--- src/rtl/regfile_wb_scheduler_if.sv ---
// Writeback bus shared by the ALU, the load unit, the issue stage and the
// register file. The scheduler sits on the slave side.
interface regfile_wb_scheduler_if;
  logic        a_valid;
  logic [4:0]  a_rd;
  logic [31:0] a_data;
  logic        a_ready;
  logic        m_valid;
  logic [4:0]  m_rd;
  logic [31:0] m_data;
  logic        m_ready;
  logic        iss_valid;
  logic [4:0]  iss_rd;
  logic        iss_stall;
  logic        regwrite;
  logic [4:0]  writereg;
  logic [31:0] writedata;
  logic [31:0] busy;

  modport master (
    output a_valid, a_rd, a_data, m_valid, m_rd, m_data, iss_valid, iss_rd,
    input  a_ready, m_ready, iss_stall, regwrite, writereg, writedata, busy
  );

  modport slave (
    input  a_valid, a_rd, a_data, m_valid, m_rd, m_data, iss_valid, iss_rd,
    output a_ready, m_ready, iss_stall, regwrite, writereg, writedata, busy
  );
endinterface

--- src/rtl/regfile_wb_scheduler.sv ---
// Two-source register-file writeback arbiter with a pending-write scoreboard.
// WB_FIXED_PRIO_EN: load unit always wins; default is round-robin.
module regfile_wb_scheduler (
  input  logic                   clk,
  input  logic                   rst,
  regfile_wb_scheduler_if.slave  bus
);
  localparam int STAGES = 1;

  typedef struct packed {
    logic [4:0]  rd;
    logic [31:0] data;
  } wb_req_t;

  wb_req_t           a_req, m_req, g_req;
  logic              a_gnt, m_gnt, grant;
  logic [STAGES:0]   vld_pipe;
  logic [4:0]        wr_rd;
  logic [31:0]       wr_data;
  logic [31:0]       busy_q, set_mask, clr_mask;
  logic              stall;

  assign a_req = '{rd: bus.a_rd, data: bus.a_data};
  assign m_req = '{rd: bus.m_rd, data: bus.m_data};

`ifdef WB_FIXED_PRIO_EN
  assign m_gnt = rst & bus.m_valid;
  assign a_gnt = rst & bus.a_valid & ~bus.m_valid;
`else
  logic last_m;

  // On conflict, the side that did not win last time goes.
  assign a_gnt = rst & bus.a_valid & (~bus.m_valid | last_m);
  assign m_gnt = rst & bus.m_valid & (~bus.a_valid | ~last_m);

  always_ff @(posedge clk or negedge rst) begin
    if (!rst)       last_m <= 1'b1;
    else if (m_gnt) last_m <= 1'b1;
    else if (a_gnt) last_m <= 1'b0;
  end
`endif

  assign grant       = a_gnt | m_gnt;
  assign g_req       = m_gnt ? m_req : a_req;
  assign vld_pipe[0] = grant & (g_req.rd != 5'd0);

  always_ff @(posedge clk or negedge rst) begin
    if (!rst) begin
      vld_pipe[STAGES:1] <= '0;
      wr_rd              <= '0;
      wr_data            <= '0;
    end else begin
      vld_pipe[STAGES:1] <= vld_pipe[STAGES-1:0];
      if (vld_pipe[0]) begin
        wr_rd   <= g_req.rd;
        wr_data <= g_req.data;
      end
    end
  end

  // Stall looks at registered busy only, so a register clearing this edge
  // still refuses a new reservation.
  assign stall    = bus.iss_valid & busy_q[bus.iss_rd];
  assign set_mask = (bus.iss_valid & ~stall) ? (32'd1 << bus.iss_rd) : 32'd0;
  assign clr_mask = vld_pipe[0] ? (32'd1 << g_req.rd) : 32'd0;

  always_ff @(posedge clk or negedge rst) begin
    if (!rst) busy_q <= '0;
    else      busy_q <= ((busy_q & ~clr_mask) | set_mask) & ~32'd1;
  end

  assign bus.a_ready   = a_gnt;
  assign bus.m_ready   = m_gnt;
  assign bus.iss_stall = stall;
  assign bus.regwrite  = vld_pipe[STAGES];
  assign bus.writereg  = wr_rd;
  assign bus.writedata = wr_data;
  assign bus.busy      = busy_q;
endmodule

--- src/flat_wrapper.sv ---
// flat-port wrapper written by rule: the top's interface ports become plain ports
module regfile_wb_scheduler_flat 
  (clk, rst, bus_a_valid, bus_a_rd, bus_a_data, bus_m_valid, bus_m_rd, bus_m_data, bus_iss_valid, bus_iss_rd, bus_a_ready, bus_m_ready, bus_iss_stall, bus_regwrite, bus_writereg, bus_writedata, bus_busy);
  regfile_wb_scheduler_if bus_i ();
  input  logic clk;
  input  logic rst;
  input wire logic [$bits(bus_i.a_valid)-1:0] bus_a_valid;
  input wire logic [$bits(bus_i.a_rd)-1:0] bus_a_rd;
  input wire logic [$bits(bus_i.a_data)-1:0] bus_a_data;
  input wire logic [$bits(bus_i.m_valid)-1:0] bus_m_valid;
  input wire logic [$bits(bus_i.m_rd)-1:0] bus_m_rd;
  input wire logic [$bits(bus_i.m_data)-1:0] bus_m_data;
  input wire logic [$bits(bus_i.iss_valid)-1:0] bus_iss_valid;
  input wire logic [$bits(bus_i.iss_rd)-1:0] bus_iss_rd;
  output wire logic [$bits(bus_i.a_ready)-1:0] bus_a_ready;
  output wire logic [$bits(bus_i.m_ready)-1:0] bus_m_ready;
  output wire logic [$bits(bus_i.iss_stall)-1:0] bus_iss_stall;
  output wire logic [$bits(bus_i.regwrite)-1:0] bus_regwrite;
  output wire logic [$bits(bus_i.writereg)-1:0] bus_writereg;
  output wire logic [$bits(bus_i.writedata)-1:0] bus_writedata;
  output wire logic [$bits(bus_i.busy)-1:0] bus_busy;
  assign bus_i.a_valid = bus_a_valid;
  assign bus_i.a_rd = bus_a_rd;
  assign bus_i.a_data = bus_a_data;
  assign bus_i.m_valid = bus_m_valid;
  assign bus_i.m_rd = bus_m_rd;
  assign bus_i.m_data = bus_m_data;
  assign bus_i.iss_valid = bus_iss_valid;
  assign bus_i.iss_rd = bus_iss_rd;
  assign bus_a_ready = bus_i.a_ready;
  assign bus_m_ready = bus_i.m_ready;
  assign bus_iss_stall = bus_i.iss_stall;
  assign bus_regwrite = bus_i.regwrite;
  assign bus_writereg = bus_i.writereg;
  assign bus_writedata = bus_i.writedata;
  assign bus_busy = bus_i.busy;
  regfile_wb_scheduler u_core (.clk(clk), .rst(rst), .bus(bus_i));
endmodule
--- config.mk ---
export PLATFORM = asap7
export DESIGN_NAME = regfile_wb_scheduler_flat
export DESIGN_NICKNAME = d
export VERILOG_FILES = /design/src/rtl/regfile_wb_scheduler_if.sv /design/src/rtl/regfile_wb_scheduler.sv /design/src/flat_wrapper.sv
export SDC_FILE = /design/constraint.sdc
export NUM_CORES = 1
export LEC_CHECK = 0
export BUFFER_PORTS_ARGS = -buffer_cell BUFx2_ASAP7_75t_R
export CORE_MARGIN = 1.2
export CORE_UTILIZATION = 48
export CORNER = WC
export DETAILED_ROUTE_END_ITERATION = 10
export PLACE_DENSITY_LB_ADDON = 0.1
export SLEW_MARGIN = 30
export SYNTH_ARGS = -nofsm -noshare
export SYNTH_HDL_FRONTEND = slang
export SYNTH_SLANG_ARGS = --single-unit
--- constraint.sdc ---
# times in ps, capacitances in fF
create_clock -name clk -period 535 [get_ports clk]
set_input_delay 53.5 -clock clk [delete_from_list [all_inputs] [get_ports clk]]
set_output_delay 53.5 -clock clk [all_outputs]
set_load 2 [all_outputs]
# Word level (Yosys, flattened, before mapping)
# Index checks and enable logic that the tools add are counted.
# word_totals
reg_bits	70
input_bits	84
output_inout_bits	73
elab_cells	34
# op_classes
n_lt_le_gt_ge	1
shift	2
n_mux	7
bitwise_logic	17
n_reduce_logical	2
# ops
op	count
$mux W32	2
$shl A1 B5 Y32 const A	2
$mux W37	1
$and A32 B32 Y32	1
$not A32 Y32	1
$or A32 B32 Y32	1
$and A1 B1 Y1	7
$lt A5 B6 Y1 const B	1
$bmux W1 S5	1
$reduce_bool A5 Y1	1
$not A1 Y1	4
$mux W1	3
$or A1 B1 Y1	3
$reduce_bool A2 Y1	1

# Longest topological paths before layout
# Gate-level depths: netlist of the first run.
# logic_depth
depth_word	10
ltp_mapped	11
ltp_nobuf	8

# Worst setup path after synthesis of the first run
# Ideal clock, no wire load.
# synth_path
path_kind	flip-flop to flip-flop
from	register u_core.last_m
to	register u_core.wr_rd[1], in the netlist u_core.bus.writereg[1]
setup_time_ps	34.2
arrival_ps	499.2
required_ps	500.8
setup_slack_ps	1.6
stages_incl_launch_ff	12
n_path_buf	3
period_less_slack_ps	533.4
cell_sequence	DFFASRHQNx1 > INVx2 > AO211x2 > INVx1 > BUFx3 > AND2x2 > OR4x1 > OA21x2 > BUFx6f > NOR2x2 > BUFx6f > OA21x2
# synth_between
elab_chain_len	6
elab_cells_between_ends	9
classes_between	mux (1); bitwise (7); reduce/logical (1)
# synth_rtl
item	line_no	source
from (decl)	regfile_wb_scheduler.sv:30	logic last_m;
from (signal assigned)	regfile_wb_scheduler.sv:37	if (!rst) last_m <= 1'b1;
from (signal assigned)	regfile_wb_scheduler.sv:38	else if (m_gnt) last_m <= 1'b1;
from (signal assigned)	regfile_wb_scheduler.sv:39	else if (a_gnt) last_m <= 1'b0;
$not A1 Y1	regfile_wb_scheduler.sv:34	assign m_gnt = rst & bus.m_valid & (~bus.a_valid | ~last_m);
$or A1 B1 Y1	regfile_wb_scheduler.sv:34	
$and A1 B1 Y1	regfile_wb_scheduler.sv:34	
$mux W37	regfile_wb_scheduler.sv:44	assign g_req = m_gnt ? m_req : a_req;
$reduce_bool A5 Y1	regfile_wb_scheduler.sv:45	assign vld_pipe[0] = grant & (g_req.rd != 5'd0);
$and A1 B1 Y1	regfile_wb_scheduler.sv:45	
to (signal assigned)	regfile_wb_scheduler.sv:55	wr_rd <= g_req.rd;
to (decl)	regfile_wb_scheduler.sv:18	logic [4:0] wr_rd;
# Several ways; a longest one is shown, not always the timed one.
# A chain may end at the register's enable or synchronous reset.

# Worst setup path in the final report of the first run
# layout_path
from	register u_core.busy_q[3], in the netlist u_core.bus.busy[3]
to	output port bus_iss_stall
# layout_between
elab_chain_len	3
# layout_rtl
item	line_no	source
from (decl)	regfile_wb_scheduler.sv:20	logic [31:0] busy_q, set_mask, clr_mask;
from (signal assigned)	regfile_wb_scheduler.sv:69	else busy_q <= ((busy_q & ~clr_mask) | set_mask) & ~32'd1;
$bmux W1 S5	regfile_wb_scheduler.sv:63	assign stall = bus.iss_valid & busy_q[bus.iss_rd];
$mux W1 (not written as such)	regfile_wb_scheduler.sv:63	
$and A1 B1 Y1	regfile_wb_scheduler.sv:63	
to (decl)	flat_wrapper.sv:17	output wire logic [$bits(bus_i.iss_stall)-1:0] bus_iss_stall;
# Every way passes these cells. The select of a mux whose other input is x is not followed.

==> impl_summary.log, run 1 <==
INFO  metric outcome = finished, final reports clean
INFO  metric insertion_delay = approximately 90 ps
INFO  metric antenna_cells = 0
INFO  metric commonest_cells_post_synth = INVx1_ASAP7_75t_R (83), DFFASRHQNx1_ASAP7_75t_R (70), AO21x1_ASAP7_75t_R (63)
INFO  metric timing.critical_path.from_type = flip-flop
INFO  metric io_buffer_count = 155
INFO  metric slew_headroom = around 43%
INFO  metric postSynthRegisterBits = 70
INFO  metric power_density = between 5000 and 6000 mW/mm2
INFO  metric crit_path_max_incr_delay = 100 ps
INFO  metric die_x = 13.9 um
INFO  metric design.final.nets = roughly 800
INFO  metric min_period = 529 ps
INFO  metric filler_cell_count = 795
INFO  metric fin_worst_skew = 5.41 ps
INFO  metric criticalPathCategory = reg2out
INFO  metric setup_repair_after_global_routing_missed_its_margin = yes
INFO  metric dieArea = 193 um2
INFO  metric chipHeight = 13.9 um
INFO  metric synth_warnings = 1
INFO  metric wl_m3 = 758 um
INFO  metric synthesis.area_per_instance = ~0.13 um2
INFO  metric timing.reg2reg.worst_path_depth = 9
INFO  metric cts_inserted_buffers = 9
INFO  metric timing_hold_violations_final = 0
INFO  metric detailedPlace.worstSlack = 7.35 ps
INFO  metric holdPathStages = 3
INFO  metric crit_top_cell = OA211x2_ASAP7_75t_R
INFO  metric fin_ws = slightly below 6 ps
INFO  metric maxClockFrequency = roughly 1.9 GHz
INFO  metric netlist-cell-type-count = 32
INFO  metric worst_path_max_delay_cell = DFFASRHQNx1_ASAP7_75t_R
INFO  metric start_util = 48.9%
INFO  metric hold_path_class = in2reg
INFO  metric totalWireLength = between 1500 and 2000 um
INFO  metric drt_pass_1_iters = 4
INFO  metric finalCritPeriodShare = 98.9%
INFO  metric ir_worst_vdd = just over 2 mV
INFO  metric cts.path.max_buffers = 2
INFO  metric placeableCoreArea = between 100 and 150 um2
INFO  metric core.rowCount = 42
INFO  metric finalNonFillerCells = 809
INFO  metric grt_pass1_wl = 2530 um
INFO  metric yosysTopAreaCellShare = 41.8%
INFO  metric clkSinkCount = 70
INFO  metric ctsRootBufferMaster = BUFx4_ASAP7_75t_R
INFO  metric final_core_utilization = 62.2%
INFO  metric via_count_of_the_first_global_routing_pass = 5,170
INFO  metric synthDominantAreaCellType = DFFASRHQNx1_ASAP7_75t_R
INFO  metric required = 482 ps
INFO  metric synthFlopType = DFFASRHQNx1_ASAP7_75t_R
INFO  metric wirelength_m2 = 544 um
INFO  metric report.final.slew_viol_count = 0
INFO  metric detail_route_antenna_nets = 0
INFO  metric detail_route.iter0.violations = 141
INFO  metric synth_most_common_cell = INVx1_ASAP7_75t_R
INFO  metric routed_via_density = 6.60
INFO  metric setup_tns = 0 ps
INFO  metric yosysSeqAreaShare = 41.8%
INFO  metric worst_ep_arrival = 476 ps
INFO  metric crit_path_cell_trace = NAND2x1 > OA211x2 > OR4x1 > OA211x2 > OA22x2 > AND2x4 > BUFx6f
INFO  metric async_flop_share = 100%
INFO  metric timing.max_cap.violations = 0
INFO  metric cts_tree = built
INFO  metric leakage_power_figure = 790 nW
INFO  metric routed_wire_length_per_instance = 1.99 um
INFO  metric final_weighted_congestion_in_routability_driven_placement = 0.561
INFO  metric grt_start_max_net_pins = 63
INFO  metric grt_remaining_overflow = 0
INFO  metric area_growth_syn_to_layout = 27.3%
INFO  metric gr-usage-all-layers = around a tenth
INFO  metric dp_cells = between 700 and 800
INFO  metric drc_violation_count_after_routing = 0
INFO  metric timing.final.setup_violations = 0
INFO  metric clk_transition_reported_paths = 34 ps
INFO  metric critical_path.endpoint_type = output port
INFO  metric vias = 5,342
INFO  metric worst_slew_pin_slew = between 150 and 200 ps
INFO  metric synth.area.top_cells = DFFASRHQNx1_ASAP7_75t_R (42%), AO21x1_ASAP7_75t_R (8.7%), AND2x2_ASAP7_75t_R (7.0%)
INFO  metric detailed_place_hpwl = 1300 um
INFO  metric amount_of_wire_on_m4_after_detailed_routing = 236 um
INFO  metric fraction_of_final_layout_cells_with_drive_strength_greater_than_1 = 46.2%
INFO  metric floorplan.io_pins = 157
INFO  metric synth_cells = 496
INFO  metric synth_area = roughly 63 um2
INFO  metric h_tree_levels = 3
INFO  metric path_max_fanout = 2
[metal layers]
metal | share of wire (%) | track usage, %
M7 | 0 | 0
M6 | 0 | 0
M5 | 4.1 | 2.99
M4 | 15 | 5.85
M3 | 47 | 19.8
M2 | 34 | 21.3
[cell families (layout without fill, tap and decap cells)]
logic type | count (synthesis) | after routing | synth area share [%]
AOI/OAI and AO/OA | 182 | 182 | 29.9
and+or+nand+nor | 127 | 127 | 17.8
buffers and inverters | 115 | 275 | 10.4
DFF | 70 | 70 | 41.8
other | 2 | 71 | 0.138
[cell usage in the layout (no fill, tap or decap)]
master and n:
AND2x2_ASAP7_75t_R 50, AND2x4_ASAP7_75t_R 1, AND3x1_ASAP7_75t_R 21, AND4x1_ASAP7_75t_R 4, AO211x2_ASAP7_75t_R 1, AO21x1_ASAP7_75t_R 63, AO21x2_ASAP7_75t_R 25, AO221x1_ASAP7_75t_R 2
AO22x2_ASAP7_75t_R 1, AO32x1_ASAP7_75t_R 4, AOI21x1_ASAP7_75t_R 2, BUFx2_ASAP7_75t_R 168, BUFx3_ASAP7_75t_R 6, BUFx4_ASAP7_75t_R 9, BUFx5_ASAP7_75t_R 1, BUFx6f_ASAP7_75t_R 2
BUFx8_ASAP7_75t_R 2, DFFASRHQNx1_ASAP7_75t_R 70, INVx1_ASAP7_75t_R 82, INVx2_ASAP7_75t_R 2, INVx3_ASAP7_75t_R 3, NAND2x1_ASAP7_75t_R 26, NOR2x1_ASAP7_75t_R 4, NOR2x2_ASAP7_75t_R 1
OA211x2_ASAP7_75t_R 10, OA21x2_ASAP7_75t_R 43, OA22x2_ASAP7_75t_R 1, OA33x2_ASAP7_75t_R 1, OAI21x1_ASAP7_75t_R 19, OAI22x1_ASAP7_75t_R 10, OR2x2_ASAP7_75t_R 5, OR3x1_ASAP7_75t_R 8
OR3x2_ASAP7_75t_R 3, OR4x1_ASAP7_75t_R 4, TIEHIx1_ASAP7_75t_R 70, TIELOx1_ASAP7_75t_R 1
[where the power goes]
group	total, mW	leakage [nW]	internal, mW	switching (mW)
registers	0.170	173	0.151	0.0186
logic	0.185	590	0.0902	0.0944
clock network	0.0802	26.5	0.0381	0.0421
[per-stage QoR]
stage	hold WS (ps)	cell area [um2]	power, mW
finish	11.4	80.8	0.435
global route	6.94	80.8	0.452
CTS	8.90	80.6	0.436
detailed placement	83.8	78.7	0.356
global placement	83.3	78.7	0.354
floorplan	10.7	66.5	0.298
[sequential cells by signal (all words and copies together) (netlist names)]
signal,count
u_core.bus.busy,31
u_core.bus.regwrite,1
u_core.bus.writereg,5
u_core.bus.writedata,32
u_core.last_m,1
[critical path: cells and delay by family (launching register included)]
kind            cells  cell delay, ps
buf+inv             1              25
compound gates      3             155
simple gates        3             104
flops               1             100
[cell type report]
| type | count | area [um2] | share of cell area (%) |
|---|---|---|---|
| tap | 84 | 2.45 | 3.03 |
| tie | 71 | 3.11 | 3.84 |
| sequential | 70 | 26.5 | 32.8 |
| timing repair buffer | 175 | 13.0 | 16.1 |
| clock buffer | 13 | 1.41 | 1.75 |
| inverter | 84 | 3.70 | 4.58 |
| clock inverter | 3 | 0.219 | 0.271 |
| multi-input combinational | 309 | 30.3 | 37.5 |
[final timing paths]
kind	from	end	slack (ps)
min in group asynchronous	rst	u_core.bus.writereg[0]	16
setup / recovery	u_core.bus.busy[3]	bus_iss_stall	6
hold / removal	bus_a_valid	u_core.last_m	11
setup reg to reg	u_core.last_m	u_core.bus.writedata[10]	15
hold reg to reg	u_core.bus.writereg[4]	u_core.bus.writereg[4]	83
max in group asynchronous	rst	u_core.bus.writedata[10]	345
[what timing repair did]
item                                   in CTS  in global routing
gates cloned                                0                  0
setup buffers                               3                  0
endpoints found under the hold margin       7                  0
hold buffers                                1                  0
setup endpoints to repair                   1                 25
pin swaps                                   1                  4
resized for setup                           0                  5
Power figures use the tool's default switching activity.
==> inputs of run 2 (changes only) <==
--- a/config.mk
+++ b/config.mk
@@ -5,12 +5,13 @@
 export SDC_FILE = /design/constraint.sdc
 export NUM_CORES = 1
 export LEC_CHECK = 0
-export BUFFER_PORTS_ARGS = -buffer_cell BUFx2_ASAP7_75t_R
 export CORE_MARGIN = 1.2
-export CORE_UTILIZATION = 48
+export CORE_UTILIZATION = 57
 export CORNER = WC
 export DETAILED_ROUTE_END_ITERATION = 10
+export DONT_BUFFER_PORTS = 1
 export PLACE_DENSITY_LB_ADDON = 0.1
+export RECOVER_POWER = 25
 export SLEW_MARGIN = 30
 export SYNTH_ARGS = -nofsm -noshare
 export SYNTH_HDL_FRONTEND = slang
==> run 2 against run 1 <==
  * Utilization increased by 5.2 points
  * Clock skew up 5.3 ps
  * Maximum frequency grew 1.8%
  * Clock power shrank 4.6%
==> impl_summary.log, run 2 (same netlist as run 1, synthesis figures left out) <==
INFO  metric outcome = finished, final reports clean
INFO  metric insertion_delay = 98 ps
INFO  metric timing.critical_path.from_type = flip-flop
INFO  metric start_util = approximately 59%
INFO  metric power_density = about 5500 mW/mm2
INFO  metric setup_tns = 0 ps
INFO  metric clkSinkCount = 70
INFO  metric setup_repair_after_global_routing_missed_its_margin = no
INFO  metric clk_transition_reported_paths = 53 ps
INFO  metric hold_path_class = in2reg
INFO  metric area_growth_syn_to_layout = 14.2%
INFO  metric largest_register_ffs = 32
INFO  metric timing_hold_violations_final = 0
INFO  metric totalWireLength = 1580 um
INFO  metric path_max_fanout = 3
INFO  metric routed_via_density = between 7 and 8
INFO  metric min_period = 520 ps
INFO  metric filler_cell_count = 624
INFO  metric detailedPlace.worstSlack = 28.7 ps
INFO  metric cts.path.max_buffers = 2
INFO  metric worst_ep_arrival = 466 ps
INFO  metric floorplan.io_pins = 157
INFO  metric area_used_by_multi_input_combinational_logic = a little over 30 um2
INFO  metric hold_ws = 7.07 ps
INFO  metric required = about 480 ps
INFO  metric h_tree_levels = 3
INFO  metric fin_worst_skew = 10.7 ps
INFO  metric criticalPathCategory = reg2out
INFO  metric chipHeight = 13.0 um
INFO  metric maxClockFrequency = roughly 1.9 GHz
INFO  metric placeableCoreArea = 107 um2
INFO  metric critical_path.endpoint_type = output port
INFO  metric design.final.nets = 695
INFO  metric report.final.slew_viol_count = 0
INFO  metric detail_route_antenna_nets = 0
INFO  metric via_count_of_the_first_global_routing_pass = 4,566
INFO  metric layout.cells.most_common = INVx1_ASAP7_75t_R
INFO  metric leakage_power_figure = ~670 nW
INFO  metric die_x = 13.0 um
INFO  metric timing.final.setup_violations = 0
INFO  metric drc_violation_count_after_routing = 0
INFO  metric grt_remaining_overflow = 0
INFO  metric gr-usage-all-layers = 11.1%
INFO  metric worst_slew_pin_slew = between 150 and 200 ps
INFO  metric cts_tree = built
INFO  metric final_core_utilization = roughly two thirds
INFO  metric slew_headroom = a little over two fifths
INFO  metric detail_route.iter0.violations = 83
INFO  metric antenna_cells = 0
INFO  metric timing.max_cap.violations = 0
INFO  metric cts_inserted_buffers = 9
INFO  metric core.rowCount = 38
INFO  metric grt_start_max_net_pins = between 70 and 80
INFO  metric vias = 5,032
INFO  metric grt_pass1_wl = 2350 um
INFO  metric mostFrequentLayoutCells = INVx1_ASAP7_75t_R (80), BUFx2_ASAP7_75t_R (72), DFFASRHQNx1_ASAP7_75t_R (70), TIEHIx1_ASAP7_75t_R (70), AO21x1_ASAP7_75t_R (63)
INFO  metric ir_worst_vdd = 3.38 mV
INFO  metric routed_wire_length_per_instance = around 2.3 um
INFO  metric finalCritPeriodShare = 97.1%
INFO  metric fraction_of_final_layout_cells_with_drive_strength_greater_than_1 = 37.0%
INFO  metric io_buffer_count = 0
INFO  metric ctsRootBufferMaster = BUFx2_ASAP7_75t_R
INFO  metric fin_ws = 15.3 ps
INFO  metric layout.area.seq = 26.5 um2
INFO  metric drt_pass_1_iters = 4
INFO  metric final_weighted_congestion_in_routability_driven_placement = 0.578
INFO  metric detailed_place_hpwl = 1150 um
INFO  metric dieArea = roughly 170 um2
run 2: path summary, 6_finish.rpt:
| path | from | to | slack, ps | cells past startpoint |
|---|---|---|---|---|
| setup / recovery | u_core.bus.busy[1] | bus_iss_stall | 15 | 6 |
| hold / removal | bus_m_rd[1] | u_core.bus.writereg[1] | 7 | 3 |
| setup reg to reg | u_core.bus.busy[4] | u_core.bus.busy[1] | 17 | 9 |
| hold reg to reg | u_core.bus.writereg[4] | u_core.bus.writereg[4] | 81 | 1 |
| max in group asynchronous | rst | u_core.last_m | 405 | 3 |
| min in group asynchronous | rst | u_core.bus.busy[22] | 25 | 3 |
run 2: layout make-up:
class	count	area share [%]
Multi-Input combinational cell	309	41.9
Sequential cell	70	36.6
Timing Repair Buffer	66	6.94
Inverter	84	5.15
Tie cell	71	4.28
Tap cell	76	3.06
Clock buffer	14	1.91
Clock inverter	2	0.201
run 2: worst max-delay path, cell delays in order, from the launching register on:
cell                     delay (ps)
DFFASRHQNx1_ASAP7_75t_R         105
INVx2_ASAP7_75t_R                25
OA211x2_ASAP7_75t_R              50
OR4x1_ASAP7_75t_R                53
OA211x2_ASAP7_75t_R              55
OA22x2_ASAP7_75t_R               46
AND2x4_ASAP7_75t_R               35
run 2: routing by layer:
metal	global-route usage, %	wire, um
M6	0	0
M2	23.1	486
M4	7.05	288
M3	21.2	719
M5	3.66	82
M7	0	0
run 2: timing repair:
action | 4_1_cts | 5_1_grt
setup endpoints to repair | 1 | 1
hold endpoints to repair | 113 | 28
hold buffers | 26 | 23
setup buffers | 5 | 2
pin swaps | 1 | 7
run 2: power breakdown:
| group | switching [mW] | leakage (nW) | internal (mW) |
|---|---|---|---|
| Clock | 0.0421 | 24.3 | 0.0344 |
| Sequential | 0.0178 | 173 | 0.151 |
| Combinational | 0.0855 | 477 | 0.0647 |
| Total | 0.145 | 675 | 0.250 |
run 2: stage by stage:
| stage | power [mW] | instance area [um2] | instances |
|---|---|---|---|
| after CTS | 0.393 | 70.6 | 667 |
| after detailed placement | 0.310 | 66.7 | 620 |
| after floorplan | 0.298 | 66.5 | 565 |
| final | 0.396 | 72.5 | 692 |
| after global routing | 0.410 | 72.5 | 692 |
| after global placement | 0.308 | 66.7 | 620 |
==> inputs of run 3 (changes only) <==
--- a/config.mk
+++ b/config.mk
@@ -5,8 +5,9 @@
 export SDC_FILE = /design/constraint.sdc
 export NUM_CORES = 1
 export LEC_CHECK = 0
+export CORE_ASPECT_RATIO = 1.5
 export CORE_MARGIN = 1.2
-export CORE_UTILIZATION = 57
+export CORE_UTILIZATION = 60
 export CORNER = WC
 export DETAILED_ROUTE_END_ITERATION = 10
 export DONT_BUFFER_PORTS = 1
==> constraint.sdc (replaced) <==
# times in ps, capacitances in fF
create_clock -name clk -period 560 [get_ports clk]
set_input_delay 56 -clock clk [delete_from_list [all_inputs] [get_ports clk]]
set_output_delay 56 -clock clk [all_outputs]
set_load 2 [all_outputs]
==> run 3 against run 2 <==
  * Critical path depth unchanged
  * First-iteration DRC count up 53%
  * Highest routed layer unchanged
  * Non-clock buffer count down 40
  * Clock power up 0.7%
  * Global-route usage up 0.31 points
  * Count of clock-buffer cells in the layout down 4
  * Sequential cell count unchanged
  * Via count down 6.9%
  * Final cell count down 3.5%
  * Sequential power down 4%
==> impl_summary.log, run 3 (same netlist as run 1, synthesis figures left out) <==
INFO  metric grt_pass1_wl = 2290 um
INFO  metric maxClockFrequency = 1.86 GHz
INFO  metric hold_path_class = in2reg
INFO  metric clk_transition_reported_paths = 36 ps
INFO  metric min_period = 538 ps
INFO  metric overall_power_of_the_completed_layout = ~0.38 mW
INFO  metric setup_tns = 0 ps
INFO  metric dp_cells = 636
INFO  metric power_density = 5360 mW/mm2
INFO  metric cts.path.max_buffers = 2
INFO  metric holdCritStartpoint = bus_iss_rd[3]
INFO  metric grt_remaining_overflow = 0
INFO  metric cts_inserted_buffers = 9
INFO  metric power.clock.fraction = around a fifth
INFO  metric timing.reg2reg.worst_path_depth = 9
INFO  metric placedInstanceArea = 67.1 um2
INFO  metric detail_route.iter0.violations = 127
INFO  metric dieArea = 162 um2
INFO  metric mostFrequentLayoutCells = INVx1_ASAP7_75t_R (82), DFFASRHQNx1_ASAP7_75t_R (70), TIEHIx1_ASAP7_75t_R (70)
INFO  metric power.combinational.fraction = 36.3%
INFO  metric area_growth_syn_to_layout = 10.3%
INFO  metric routed_wire_length_per_instance = roughly 2.3 um
INFO  metric postLayoutCellArea = 70.1 um2
INFO  metric switching_share = a little under two fifths
INFO  metric finalCritPeriodShare = between 90% and 100%
INFO  metric switchingPower = 0.141 mW
INFO  metric ir_worst_vdd = 1.46 mV
INFO  metric finalNonFillerCells = 668
INFO  metric grt_start_max_net_pins = 74
INFO  metric timing.final.setup_violations = 0
INFO  metric start_util = 61.5%
INFO  metric floorplan.io_pins = 157
INFO  metric final_weighted_congestion_in_routability_driven_placement = 0.603
INFO  metric h_tree_levels = 3
INFO  metric vias = 4,687
INFO  metric report.final.slew_viol_count = 0
INFO  metric detail_route_antenna_nets = 0
INFO  metric required = 504 ps
INFO  metric routed_via_density = ~7
INFO  metric p_int = 0.234 mW
INFO  metric design.final.nets = 655
INFO  metric r2r_slack = 22 ps
INFO  metric drc_violation_count_after_routing = 0
INFO  metric r2r_start = u_core.last_m
INFO  metric holdPathStages = 3
INFO  metric timing.hold.worst_endpoint = u_core.bus.busy[30]
INFO  metric io_buffer_count = 0
INFO  metric setup_repair_after_global_routing_missed_its_margin = no
INFO  metric layout.cells.most_common = INVx1_ASAP7_75t_R
INFO  metric via_count_of_the_first_global_routing_pass = 4,534
INFO  metric outcome = finished, final reports clean
INFO  metric rr_endpoint = u_core.bus.writedata[21]
INFO  metric drt_pass_1_iters = 4
INFO  metric criticalPathCategory = reg2out
INFO  metric fin_worst_skew = 5.73 ps
INFO  metric die_x = 10.8 um
INFO  metric placeableCoreArea = 103 um2
INFO  metric gr-usage-all-layers = between 10% and 20%
INFO  metric chipHeight = 15.0 um
INFO  metric worst_slew_pin_slew = 162 ps
INFO  metric core.rowCount = 46
INFO  metric cts_tree = built
INFO  metric largest_register_ffs = 32
INFO  metric sequentialPowerShare = 43.2%
INFO  metric insertion_delay = 92 ps
INFO  metric totalWireLength = 1520 um
INFO  metric clkSinkCount = 70
INFO  metric timing.max_cap.violations = 0
INFO  metric antenna_cells = 0
INFO  metric filler_cell_count = 606
INFO  metric timing_hold_violations_final = 0
INFO  metric worst_ep_arrival = 482 ps
INFO  metric fraction_of_final_layout_cells_with_drive_strength_greater_than_1 = about a third
INFO  metric ctsRootBufferMaster = BUFx4_ASAP7_75t_R
INFO  metric slew_headroom = roughly half
INFO  metric critical_path.endpoint_type = output port
INFO  metric leakage_power_figure = between 600 and 700 nW
INFO  metric path_max_fanout = 7
INFO  metric timing.critical_path.from_type = flip-flop
INFO  metric detailed_place_hpwl = 1210 um
-- run 3: cell count changes in the layout (fill, tap and decap cells not counted), moves of 2 or more --
| cell | before | now |
|---|---|---|
| BUFx2_ASAP7_75t_R | 72 | 23 |
| BUFx4_ASAP7_75t_R | 0 | 9 |
| BUFx5_ASAP7_75t_R | 2 | 0 |
| INVx1_ASAP7_75t_R | 80 | 82 |
| INVx2_ASAP7_75t_R | 4 | 2 |
| INVx6_ASAP7_75t_R | 0 | 2 |
-- run 3: repair_timing --
item | in CTS | in global routing
hold buffers | 10 | 5
setup buffers | 0 | 1
hold endpoints to repair | 98 | 11
endpoints found under the setup margin | 0 | 1
-- run 3: worst max-delay path by stage --
| stage | startpoint | endpoint | slack [ps] | depth (start not counted) |
|---|---|---|---|---|
| 3_3_place_gp | u_core.last_m | u_core.bus.writedata[9] | 36 | 9 |
| 2_1_floorplan | u_core.last_m | u_core.bus.writereg[1] | 27 | 11 |
| 4_1_cts | u_core.bus.busy[1] | bus_iss_stall | 8 | 6 |
| 3_5_place_dp | u_core.last_m | u_core.bus.writedata[25] | 29 | 9 |
| 5_1_grt | u_core.bus.busy[1] | bus_iss_stall | 4 | 6 |
| 6_report | u_core.bus.busy[6] | bus_iss_stall | 22 | 6 |
-- run 3: per-layer routing --
metal,track usage [%],wire length (um),vias to the layer above
M2,19.2,403,2486
M7,0,0,-
M5,4.75,101,0
M4,6.42,217,104
M3,25.1,797,376
M6,0,0,0
M1,-,-,1721
-- run 3: power groups by stage --
| stage | sequential, mW | clock, mW | combinational [mW] |
|---|---|---|---|
| 5_1_grt | 0.164 | 0.0817 | 0.144 |
| 6_report | 0.162 | 0.0770 | 0.136 |
| 3_5_place_dp | 0.165 | 0 | 0.131 |
| 4_1_cts | 0.162 | 0.0780 | 0.136 |
| 3_3_place_gp | 0.164 | 0 | 0.130 |
| 2_1_floorplan | 0.162 | 0 | 0.122 |
-- run 3: worst max-delay path, cell delays in order, from the launching register on --
cell,delay [ps]
DFFASRHQNx1_ASAP7_75t_R,94
INVx1_ASAP7_75t_R,32
OR4x1_ASAP7_75t_R,60
OA211x2_ASAP7_75t_R,58
OA211x2_ASAP7_75t_R,50
OA22x2_ASAP7_75t_R,53
AND2x2_ASAP7_75t_R,43
-- run 3: per-stage QoR --
| stage | hold slack (ps) | util (%) | setup slack [ps] |
|---|---|---|---|
| 6_report | 5.73 | 67.8 | 21.7 |
| 5_1_grt | 1.75 | 67.8 | 4.20 |
| 4_1_cts | 2.07 | 67.4 | 8.45 |
| 3_5_place_dp | 25.0 | 65.0 | 28.7 |
| 3_3_place_gp | 24.0 | 65.0 | 36.5 |
| 2_1_floorplan | 13.2 | - | 26.6 |
-- run 3: area by class of cell --
| class | instances | area (um2) | area share [%] |
|---|---|---|---|
| sequential | 70 | 26.5 | 37.9 |
| tap | 92 | 2.68 | 3.83 |
| clock inverter | 6 | 0.539 | 0.770 |
| timing repair buffer | 26 | 2.08 | 2.98 |
| multi-input combinational | 309 | 30.3 | 43.2 |
| tie | 71 | 3.11 | 4.43 |
| clock buffer | 10 | 1.12 | 1.60 |
| inverter | 84 | 3.70 | 5.29 |
